## config.mk

```make
export PLATFORM = asap7
export DESIGN_NAME = phys_reg_free_list
export DESIGN_NICKNAME = d
export VERILOG_FILES = /design/src/rtl/phys_reg_free_list.sv
export SDC_FILE = /design/constraint.sdc
export NUM_CORES = 1
export LEC_CHECK = 0
export ABC_CLOCK_PERIOD_IN_PS = 305
export BUFFER_PORTS_ARGS = -buffer_cell BUFx4_ASAP7_75t_R
export CORE_UTILIZATION = 40
export CORNER = BC
export DETAILED_ROUTE_END_ITERATION = 7
export GPL_ROUTABILITY_DRIVEN = 0
export PLACE_DENSITY = 0.56
export SYNTH_ARGS = -nofsm -noshare
export SYNTH_HDL_FRONTEND = slang
export SYNTH_SLANG_ARGS = --single-unit
```

## constraint.sdc

```tcl
# times in ps, capacitances in fF
create_clock -name CLK -period 305 [get_ports CLK]
set_clock_uncertainty 20 [all_clocks]
set_input_delay 45.75 -clock CLK [delete_from_list [all_inputs] [get_ports CLK]]
set_output_delay 45.75 -clock CLK [all_outputs]
set_load 0.5 [all_outputs]
```

## src/rtl/phys_reg_free_list.sv

```systemverilog
// Free list of physical register tags for rename.
// Circular FIFO: dispatch consumes the head tag, ROB commit returns freed tags at the tail.
// Per-column head checkpoints let a mispredict restore the head in a single cycle.
module phys_reg_free_list #(
   parameter int DEPTH        = 32,
   parameter int TAG_WIDTH    = 6,
   parameter int FIRST_FREE   = 32,
   parameter int CKPT_COLUMNS = 4
) (
   input  logic                            CLK,
   input  logic                            nRST,
   input  logic                            dispatch_dequeue,
   output logic [TAG_WIDTH-1:0]            free_reg_tag,
   output logic                            empty,
   output logic                            full,
   input  logic                            commit_enqueue,
   input  logic [TAG_WIDTH-1:0]            commit_tag,
   input  logic                            ckpt_save,
   input  logic [$clog2(CKPT_COLUMNS)-1:0] ckpt_save_column,
   input  logic                            ckpt_restore,
   input  logic [$clog2(CKPT_COLUMNS)-1:0] ckpt_restore_column,
   output logic                            overflow_error
);

   localparam int IDX_W = $clog2(DEPTH);
   localparam int PTR_W = IDX_W + 1;

   logic [TAG_WIDTH-1:0] mem [DEPTH];
   logic [PTR_W-1:0]     head;
   logic [PTR_W-1:0]     tail;
   logic [PTR_W-1:0]     head_next;
   logic [PTR_W-1:0]     tail_next;
   logic [PTR_W-1:0]     ckpt [CKPT_COLUMNS];
   logic                 deq_ok;
   logic                 enq_ok;

   assign empty        = (head == tail);
   assign full         = (head[IDX_W-1:0] == tail[IDX_W-1:0]) && (head[IDX_W] != tail[IDX_W]);
   assign free_reg_tag = mem[head[IDX_W-1:0]];

   // Accept decisions and next pointers; a restore overrides any dequeue on the head.
   always_comb begin
      deq_ok    = dispatch_dequeue && !empty && !ckpt_restore;
      enq_ok    = commit_enqueue && (!full || deq_ok);
      head_next = head + PTR_W'(deq_ok);
      if (ckpt_restore) begin
         head_next = ckpt[ckpt_restore_column];
      end
      tail_next = tail + PTR_W'(enq_ok);
   end

   // Pointer, checkpoint and error-flag registers.
   always_ff @(posedge CLK or negedge nRST) begin
      if (!nRST) begin
         head           <= '0;
         tail           <= {1'b1, {IDX_W{1'b0}}};
         overflow_error <= 1'b0;
         for (int c = 0; c < CKPT_COLUMNS; c++) begin
            ckpt[c] <= '0;
         end
      end else begin
         head <= head_next;
         tail <= tail_next;
         if (ckpt_save) begin
            ckpt[ckpt_save_column] <= head_next;
         end
         if (commit_enqueue && !enq_ok) begin
            overflow_error <= 1'b1;
         end
      end
   end

   // Tag storage; reset preloads the tags not mapped to architectural registers.
   always_ff @(posedge CLK or negedge nRST) begin
      if (!nRST) begin
         for (int i = 0; i < DEPTH; i++) begin
            mem[i] <= TAG_WIDTH'(FIRST_FREE + i);
         end
      end else if (enq_ok) begin
         mem[tail[IDX_W-1:0]] <= commit_tag;
      end
   end

endmodule

```

### Word-level counts from Yosys, hierarchy flattened

Index checks and enable logic that the tools add are counted.

* register bits: 229
* output and inout bits: 9
* input port bits: 16

* multiplexer cells: 13
* add/subtract/negate cells: 2
* eq/ne operators: 3
* bitwise logic cells: 4
* reductions and logical operators: 12
* magnitude comparators: 6

Operators by type and width (count)
* bitwise mux 192 bit: 1
* two-way mux 6 bit: 7
* binary-select mux 6 bit (select 5 bit): 1
* demux 6 bit (select 5 bit): 1
* bitwise mux 24 bit: 1
* adder 6 x 1 -> 6 bit: 2
* binary-select mux 6 bit (select 2 bit): 1
* demux 6 bit (select 2 bit): 1
* greater-or-equal comparator 6 bit (second input constant): 2
* inverter 5 -> 6 bit: 2
* logical AND 1 bit: 7
* == test 6 bit: 1
* greater-or-equal comparator 3 bit (second input constant): 2
* less-than comparator 6 x 1 -> 1 bit (second input constant): 1
* inverter 2 -> 3 bit: 2
* == test 5 bit: 1
* zero test 1 bit: 4
* less-than comparator 3 x 1 -> 1 bit (second input constant): 1
* logical OR 1 bit: 1
* inequality test 1 bit: 1

### Longest topological paths before layout

Gate-level depths: netlist of run 1.

* word-level depth: 8
* gate-level depth with buffers: 9
* mapped depth without buffers: 5

### Least setup slack after synthesis of run 1

No wires, ideal clock.

* path type: register to output
* start point: reg head[1]
* end point: out free_reg_tag[5]
* data arrival time: 199.2 ps
* data required time: 239.2 ps
* stages on the path, launching flop included: 9
* slack: 40.1 ps
* cells stage by stage: DFFASRHQNx1 BUFx4f BUFx2 BUFx2 NAND2x1 OA211x2 OR3x1 AND3x1 OR4x1

* longest elaborated chain between the ends: 4

RTL lines
* start, declared: line 29 `logic [PTR_W-1:0] head;`
* start signal, assigned: line 62 `head <= head_next;`
* inverter 5 -> 6 bit (implied by the code): line 39 `assign free_reg_tag = mem[head[IDX_W-1:0]];`
* binary-select mux 6 bit (select 5 bit): line 39
* two-way mux 6 bit (implied by the code) (2 in series): line 39
* end, declared: line 13 `output logic [TAG_WIDTH-1:0] free_reg_tag,`

Every way passes these cells. The select of a mux whose other input is x is not followed.

### Worst setup path after layout of run 1

* start point: reg head[2]
* end point: out free_reg_tag[0]

Same word-level chain as after synthesis.

==> results.sh, run 1 <==
export IMPL_status="finished, violations left"
export IMPL_failed_checks="negative setup slack"
export IMPL_leakagePower_uw=0.1134
export IMPL_cts_tree="built"
export IMPL_grt_usage_pct=9.908
export IMPL_wl_per_cell_um=2.781
export IMPL_relSlewSlack_pct=63.72
export IMPL_placed_area_um2=207.1
export IMPL_cts_sinks=229
export IMPL_root_buffer="BUFx8"
export IMPL_dr_pass1_iters=4
export IMPL_setup_ws_ps=-47.43
export IMPL_pre_cts_slack_ps=19.75
export IMPL_slew_viol_final=0
export IMPL_remaining_drc_errors=0
export IMPL_ys_types=37
export IMPL_nets=1611
export IMPL_yosys_warnings=1
export IMPL_cts_buffer_depth=3
export IMPL_post_route_min_period_ps=352.4
export IMPL_synth_compound_area_share_pct=24.33
export IMPL_grt_pass1_wl_um=7156
export IMPL_post_dp_hpwl_um=3198
export IMPL_ant_nets=0
export IMPL_finalHoldViolations=0
export IMPL_dr_first_iter_drc_count=317
export IMPL_synth_avg_cell_area_um2=0.1420
export IMPL_setup_worst_path_end_class="output pin"
export IMPL_boundaryPins=25
export IMPL_syn_instance_count=1363
export IMPL_die_w_um=24.00
export IMPL_synth_simple_gate_area_share_pct=21.62
export IMPL_yosysSeqAreaShare_pct=44.84
export IMPL_viasPerCell=7.846
export IMPL_internal_power_uw=3670
export IMPL_dieArea_um2=575.9
export IMPL_ys_flop_type="DFFASRHQNx1"
export IMPL_synthArstFlopShare_pct=100.0
export IMPL_grt_setup_unrepaired="yes"
export IMPL_setup_violations=8
export IMPL_p_total_uw=5682
export IMPL_final_cell_count_no_fill=1762
export IMPL_final_area_um2=217.6
export IMPL_clk_latency_ps=64
export IMPL_hold_class="in2reg"
export IMPL_syn2layout_area_growth_pct=12.40
export IMPL_setup_worst_path_start="head[2]"
export IMPL_grt_pass1_vias=11680
export IMPL_tightest_slew_ps=116.1
export IMPL_r2r_slack_ps=6
export IMPL_h_tree_depth=1
export IMPL_numPlacedInstances=1712
export IMPL_grt_max_degree=52
export IMPL_placement_io_buffers=24
export IMPL_p_sw_share_pct=35.41
export IMPL_fp_dieH_um=24.00
export IMPL_synthAdderAreaFrac_pct=0
export IMPL_layout_drive_gt1_share_pct=30.44
export IMPL_share_comb_of_total_power_pct=46.2
export IMPL_path_clk_slew_ps=12
export IMPL_cts_buffers=15
export IMPL_syn_area_um2=193.6
export IMPL_period_share_pct=115.6
export IMPL_path_class="reg2out"
export IMPL_grt_overflow=0
export IMPL_powerDensity_nw_per_um2=26110
export IMPL_synth_seq_cells=229
export IMPL_maxCapViolations=0
export IMPL_synth_xor_area_share_pct=1.597
export IMPL_design_core_area_um2=479.5
export IMPL_required_ps=239
export IMPL_clockPowerShare_pct=15.2
export IMPL_drt_wl_total_um=4900
export IMPL_path_max_fanout=23
export IMPL_min_delay_start="commit_tag[1]"
export IMPL_critPathArrivalTime_ps=287
export IMPL_cp_start_kind="flip-flop"
export IMPL_num_antenna_cells=0
export IMPL_synth_comb_area_leader="compound AO/OA/AOI/OAI gates"
export IMPL_start_util_pct=40.37
export IMPL_p_sw_uw=2012
export IMPL_vdd_drop_max_mv=11.11
export IMPL_r2r_start="head[1]"
export IMPL_seq_power_share_pct=38.7
export IMPL_fmax_mhz=2837
export IMPL_route_vias_total=13820
export IMPL_num_rows=81
[power groups by stage]
| stage | clock network [µW] | logic, µW | registers [µW] |
|---|---|---|---|
| 6_report | 861 | 2620 | 2200 |
| 3_5_place_dp | 0 | 2470 | 2220 |
| 3_3_place_gp | 0 | 2470 | 2220 |
| 5_1_grt | 905 | 2720 | 2220 |
| 2_1_floorplan | 0 | 2150 | 2160 |
| 4_1_cts | 875 | 2570 | 2200 |
[repair_timing]
| item | CTS | global route |
|---|---|---|
| hold buffers | 6 | 0 |
| hold endpoints to repair | 37 | 0 |
| gates cloned | 2 | 4 |
| resized for setup | 30 | 28 |
| setup buffers | 13 | 3 |
| setup endpoints to repair | 8 | 8 |
| pin swaps | 4 | 9 |
[worst paths after layout]
check                             endpoint  cells after the start
max                        free_reg_tag[0]                      7
min                                mem[37]                      2
max reg2reg                        mem[48]                     10
min reg2reg                 overflow_error                      2
max in group asynchronous          mem[62]                      4
min in group asynchronous           mem[6]                      4
[sequential cells by signal (all words and copies together), names as in the netlist]
register,flops
head,6
ckpt,24
overflow_error,1
mem,192
tail,6
[layout by cell type, fill, tap and decap left out, drive strengths merged, types with 4 or more instances in the layout]
cell / instances
AO221: 4
OAI21: 6
NOR2: 12
AO31: 21
AND4: 6
OAI22: 4
OR4: 17
AND3: 71
OR5: 14
AO32: 6
XOR2: 6
DFFASRHQN: 229
AND2: 19
OA21: 178
OR3: 65
TIEHI: 229
OA31: 8
INV: 125
OA211: 96
OR2: 8
AO21: 75
XNOR2: 13
BUF: 124
NAND2: 252
[cells by family after synthesis]
| kind of cell | Yosys count |
|---|---|
| xor gates and xnor gates | 19 |
| AOI/OAI and AO/OA | 408 |
| other | 1 |
| DFF | 229 |
| and+or+nand+nor | 466 |
| buffers and inverters | 240 |
[critical path: stages, from the launching register on]
cell	delay, ps
DFFASRHQNx1	45
INVx1	10
BUFx6f	16
OA211x2	40
OA21x2	18
OR4x1	29
AO32x1	28
BUFx4	19
[through the flow]
step	setup TNS (ps)	util, %	hold slack, ps
after floorplan	0	-	-0.04170
after global placement	0	43.20	25.93
after detailed placement	0	43.20	26.50
after CTS	-248.8	45.01	1.845
after global routing	-310.4	45.38	0.6733
final	-262.8	45.38	3.242
[area by class of cell]
class / instances / area (µm²)
Clock buffer: 19 / 4.870
Clock inverter: 3 / 0.2770
Fill cell: 2495 / 261.9
Inverter: 122 / 5.351
Multi-Input combinational cell: 893 / 92.63
Sequential cell: 229 / 86.81
Tap cell: 162 / 4.724
Tie cell: 229 / 10.02
Timing Repair Buffer: 105 / 12.92
[Yosys cell counts (17+ instances only)]
master | instances | area [µm²]
BUFx2 | 94 | 6.853
NAND2x1 | 252 | 22.04
OA21x2 | 178 | 18.17
AO21x1 | 75 | 6.561
AND2x2 | 19 | 1.662
AO31x2 | 21 | 4.899
DFFASRHQNx1 | 229 | 86.81
BUFx3 | 17 | 1.487
OR4x1 | 17 | 1.735
AND3x1 | 71 | 6.211
OR3x1 | 65 | 5.686
INVx1 | 122 | 5.336
OA211x2 | 96 | 11.20
[metal layers]
metal,vias to the layer above,global-route usage (%),wire [µm]
M1,4882,-,-
M2,8063,25.18,1986
M3,832,20.11,2427
M4,47,1.794,411
M5,0,1.258,75
M6,0,0,0
M7,-,0,0
Note: power is estimated with default switching activity, not from simulation.
==> inputs of run 2 (changes only) <==
ABC_CLOCK_PERIOD_IN_PS = 310   (was 305)
PLACE_DENSITY = 0.58   (was 0.56)
clock period = 310 ps   (was 305 ps; I/O delays follow)
==> results.sh, run 2 (synthesis gave the netlist of run 1 again) <==
export IMPL_p_sw_uw=1997
export IMPL_cts_buffer_depth=3
export IMPL_finalHoldViolations=0
export IMPL_period_share_pct=113.2
export IMPL_critPathArrivalTime_ps=285
export IMPL_dr_first_iter_drc_count=357
export IMPL_largest_reg_flops=192
export IMPL_r2r_start="head[0]"
export IMPL_remaining_drc_errors=0
export IMPL_seq_power_share_pct=38.3
export IMPL_hold_ws_ps=2.574
export IMPL_start_util_pct=40.37
export IMPL_powerDensity_nw_per_um2=25940
export IMPL_status="finished, violations left"
export IMPL_cp_start_kind="flip-flop"
export IMPL_p_sw_share_pct=35.36
export IMPL_top_regs="mem (192), ckpt (24)"
export IMPL_relSlewSlack_pct=60.25
export IMPL_r2r_slack_ps=7
export IMPL_drt_wl_total_um=4951
export IMPL_vdd_drop_max_mv=6.510
export IMPL_layout_drive_gt1_share_pct=30.43
export IMPL_internal_power_uw=3651
export IMPL_tightest_slew_ps=127.2
export IMPL_final_common_cell="NAND2x1"
export IMPL_path_max_fanout=8
export IMPL_largest_register="mem"
export IMPL_grt_pass1_wl_um=7321
export IMPL_clk_latency_ps=65
export IMPL_slew_viol_final=0
export IMPL_post_dp_hpwl_um=3145
export IMPL_grt_setup_unrepaired="yes"
export IMPL_placement_io_buffers=24
export IMPL_share_comb_of_total_power_pct=45.7
export IMPL_final_cell_mix="NAND2x1 (247), DFFASRHQNx1 (229), TIEHIx1 (229), OA21x2 (178), INVx1 (120)"
export IMPL_final_cell_count_no_fill=1756
export IMPL_num_antenna_cells=0
export IMPL_dieArea_um2=575.9
export IMPL_setup_worst_path_start="head[1]"
export IMPL_setup_worst_path_end="free_reg_tag[1]"
export IMPL_grt_max_degree=43
export IMPL_final_core_util_pct=45.42
export IMPL_cts_tree="built"
export IMPL_failed_checks="negative setup slack"
export IMPL_required_ps=244
export IMPL_design_core_area_um2=479.5
export IMPL_syn2layout_area_growth_pct=12.50
export IMPL_fp_dieH_um=24.00
export IMPL_boundaryPins=25
export IMPL_h_tree_depth=1
export IMPL_r2r_cells=9
export IMPL_cts_sinks=229
export IMPL_path_class="reg2out"
export IMPL_viasPerCell=8.052
export IMPL_die_w_um=24.00
export IMPL_numPlacedInstances=1705
export IMPL_hold_class="in2async"
export IMPL_reg2reg_to="mem[162]"
export IMPL_num_rows=81
export IMPL_grt_pass1_vias=12000
export IMPL_maxCapViolations=0
export IMPL_ant_nets=0
export IMPL_grt_usage_pct=10.08
export IMPL_clockPowerShare_pct=16.0
export IMPL_path_clk_slew_ps=14
export IMPL_post_route_min_period_ps=351.0
export IMPL_route_vias_total=14140
export IMPL_leakagePower_uw=0.1135
export IMPL_setup_ws_ps=-41.02
export IMPL_root_buffer="BUFx8"
export IMPL_dr_pass1_iters=6
export IMPL_fmax_mhz=2849
export IMPL_cts_buffers=15
export IMPL_grt_overflow=0
export IMPL_wl_per_cell_um=2.819
export IMPL_setup_violations=8
export IMPL_setup_worst_path_end_class="output pin"
export IMPL_nets=1603
==> run 2: layout make-up <==
cell class,count,area [µm²]
clock buffer,19,5.190
clock inverter,5,0.6707
fill,2377,261.7
inverter,122,5.365
multi-input combinational,893,92.80
sequential,229,86.81
tap,162,4.724
tie,229,10.02
timing repair buffer,97,12.20
==> run 2: worst max-delay path, stage by stage (launching register included) <==
cell	delay, ps
DFFASRHQNx1	49
BUFx6f	22
BUFx12f	17
NAND2x1	11
OA211x2	27
OR3x1	20
AND4x1	14
OR4x1	29
BUFx4	20
==> run 2: worst min-delay path by stage <==
stage,startpoint,end,slack (ps)
5_1_grt,nRST,ckpt[16],0.5
2_1_floorplan,nRST,mem[0],0.7
6_report,nRST,ckpt[8],3
4_1_cts,commit_tag[5],mem[185],1
3_5_place_dp,overflow_error,overflow_error,27
3_3_place_gp,overflow_error,overflow_error,26
==> run 2: power by group through the flow <==
| stage | logic [µW] | registers [µW] | clock network (µW) |
|---|---|---|---|
| after CTS | 2540 | 2160 | 913 |
| after global placement | 2410 | 2180 | 0 |
| after floorplan | 2120 | 2130 | 0 |
| after detailed placement | 2420 | 2180 | 0 |
| after global routing | 2670 | 2180 | 948 |
| final | 2580 | 2160 | 904 |
==> run 2: repair_timing <==
item	4_1_cts	5_1_grt
setup buffers	9	3
gates cloned	7	1
setup endpoints to repair	8	23
pin swaps	11	15
gates resized for setup	42	11
endpoints found under the hold margin	24	5
hold buffers	5	2
==> run 2: through the flow <==
step / cell area [µm²] / power [µW] / TNS [ps] / worst slack [ps]
floorplan: 203.6 / 4246 / 0 / 44.32
global placement: 206.6 / 4592 / 0 / 19.44
detailed placement: 206.6 / 4599 / 0 / 15.91
CTS: 216.8 / 5615 / -221.4 / -35.92
global route: 217.8 / 5803 / -285.9 / -43.94
finish: 217.8 / 5648 / -231.6 / -41.02
==> run 2: per-layer routing <==
layer  track usage (%)  vias to the layer above  wire length [µm]
M7                   0                        -                 0
M6                   0                        0                 2
M5               1.626                        2                92
M4               1.187                       74               435
M3               20.28                      908              2426
M2               26.15                     8290              1994
M1                   -                     4866                 -
==> inputs of run 3 (changes only) <==
ABC_CLOCK_PERIOD_IN_PS = 301   (was 310)
CTS_BUF_LIST = BUFx8_ASAP7_75t_R   (was default)
clock period = 301 ps   (was 310 ps; I/O delays follow)
==> results.sh, run 3 (synthesis gave the netlist of run 1 again) <==
export IMPL_status="finished, violations left"
export IMPL_path_clk_slew_ps=11
export IMPL_crit_buf_inv=4
export IMPL_leakagePower_uw=0.1128
export IMPL_path_cells="BUFx6f, BUFx12f, BUFx12f, NAND2x1, OA211x2, OA21x2, OR4x1, AO32x1, BUFx4f"
export IMPL_post_route_min_period_ps=347.1
export IMPL_setup_worst_path_end_class="output pin"
export IMPL_final_cell_count_no_fill=1784
export IMPL_wl_per_cell_um=2.709
export IMPL_setup_violations=6
export IMPL_boundaryPins=25
export IMPL_remaining_drc_errors=0
export IMPL_cp_slowest_cell="DFFASRHQNx1"
export IMPL_post_dp_hpwl_um=3114
export IMPL_path_max_fanout=7
export IMPL_wl_m2_um=1965
export IMPL_cts_tree="built"
export IMPL_final_area_um2=218.3
export IMPL_ant_nets=0
export IMPL_wl_m4_um=436
export IMPL_grt_overflow=0
export IMPL_cts_buffer_depth=3
export IMPL_cp_start_kind="flip-flop"
export IMPL_placement_io_buffers=24
export IMPL_crit_top_cell="BUFx12f"
export IMPL_root_buffer="BUFx8"
export IMPL_dieArea_um2=575.9
export IMPL_design_core_area_um2=479.5
export IMPL_grt_pass1_wl_um=7230
export IMPL_hold_ws_ps=-1.270
export IMPL_placed_area_um2=207.3
export IMPL_relSlewSlack_pct=64.07
export IMPL_dr_first_iter_drc_count=292
export IMPL_fp_dieH_um=24.00
export IMPL_grt_max_degree=33
export IMPL_start_util_pct=40.37
export IMPL_cts_buffers=28
export IMPL_viasPerCell=7.816
export IMPL_hold_class="in2reg"
export IMPL_syn2layout_area_growth_pct=12.77
export IMPL_failed_checks="negative hold slack, negative setup slack"
export IMPL_cp_slowest_stage_delay_ps=42
export IMPL_finalHoldViolations=3
export IMPL_grt_pass1_vias=11880
export IMPL_num_rows=81
export IMPL_required_ps=236
export IMPL_crit_family="compound AO/OA/AOI/OAI gates"
export IMPL_period_share_pct=115.3
export IMPL_largest_reg_flops=192
export IMPL_route_vias_total=13940
export IMPL_die_w_um=24.00
export IMPL_numPlacedInstances=1714
export IMPL_maxCapViolations=0
export IMPL_dr_wl_m3_um=2359
export IMPL_num_antenna_cells=0
export IMPL_drt_wl_total_um=4832
export IMPL_h_tree_depth=1
export IMPL_route_top_layer_used="M5"
export IMPL_slew_viol_final=0
export IMPL_tightest_slew_ps=115.0
export IMPL_grt_setup_unrepaired="yes"
export IMPL_top_regs="mem (192), ckpt (24)"
export IMPL_final_common_cell="NAND2x1"
export IMPL_setup_ws_ps=-46.12
export IMPL_nets=1622
export IMPL_grt_usage_pct=9.953
export IMPL_critPathArrivalTime_ps=282
export IMPL_vdd_drop_max_mv=7.807
export IMPL_dr_pass1_iters=4
export IMPL_cts_sinks=229
export IMPL_largest_register="mem"
export IMPL_clk_latency_ps=64
export IMPL_final_cell_mix="NAND2x1 (250), DFFASRHQNx1 (229), TIEHIx1 (229), OA21x2 (178), INVx1 (124)"
export IMPL_fmax_mhz=2881
export IMPL_layout_drive_gt1_share_pct=31.20
export IMPL_path_class="reg2out"
export IMPL_powerDensity_nw_per_um2=26770
run 3: final cells by class:
type                       count  area [µm²]
inverter                     122       5.380
sequential                   229       86.81
fill                        2456       261.2
multi-input combinational    893       92.55
tap                          162       4.724
tie                          229       10.02
timing repair buffer         103       11.75
clock inverter                 8      0.4082
clock buffer                  38       6.648
run 3: routing by layer:
layer / vias to the layer above / global-route usage (%)
M4: 59 / 1.747
M2: 8135 / 25.87
M6: 0 / 0
M1: 4914 / -
M3: 836 / 19.86
M5: 0 / 1.181
M7: - / 0
run 3: through the flow:
stage          setup WS, ps  utilization, %  total power, µW  setup TNS, ps
6_report             -46.12           45.53             5843         -258.0
5_1_grt              -58.13           45.53             6020         -332.2
4_1_cts              -47.55           45.44             5827         -276.8
3_5_place_dp          12.47           43.23             4744              0
3_3_place_gp          10.98           43.23             4737              0
2_1_floorplan         36.67               -             4373              0
run 3: power by group:
group          internal (µW)  switching [µW]  total (µW)
clock                    573             422         995
combinational           1370            1260        2630
sequential              1870             348        2220
total                   3810            2030        5840
run 3: worst paths after layout:
| path | start | slack, ps | end | cells after the start |
|---|---|---|---|---|
| max in group asynchronous | nRST | 178 | mem[83] | 4 |
| max | head[0] | -46 | free_reg_tag[2] | 9 |
| min in group asynchronous | nRST | 12 | mem[5] | 3 |
| min reg2reg | overflow_error | 27 | overflow_error | 2 |
| max reg2reg | head[0] | 4 | mem[144] | 10 |
| min | commit_tag[3] | -1 | mem[165] | 2 |
run 3: timing repair:
action / 4_1_cts / 5_1_grt
hold buffers: 7 / 0
setup buffers: 12 / 0
resized for setup: 36 / 10
hold endpoints to repair: 45 / 0
pin swaps: 11 / 7
endpoints found under the setup margin: 8 / 31
cloned: 6 / 0
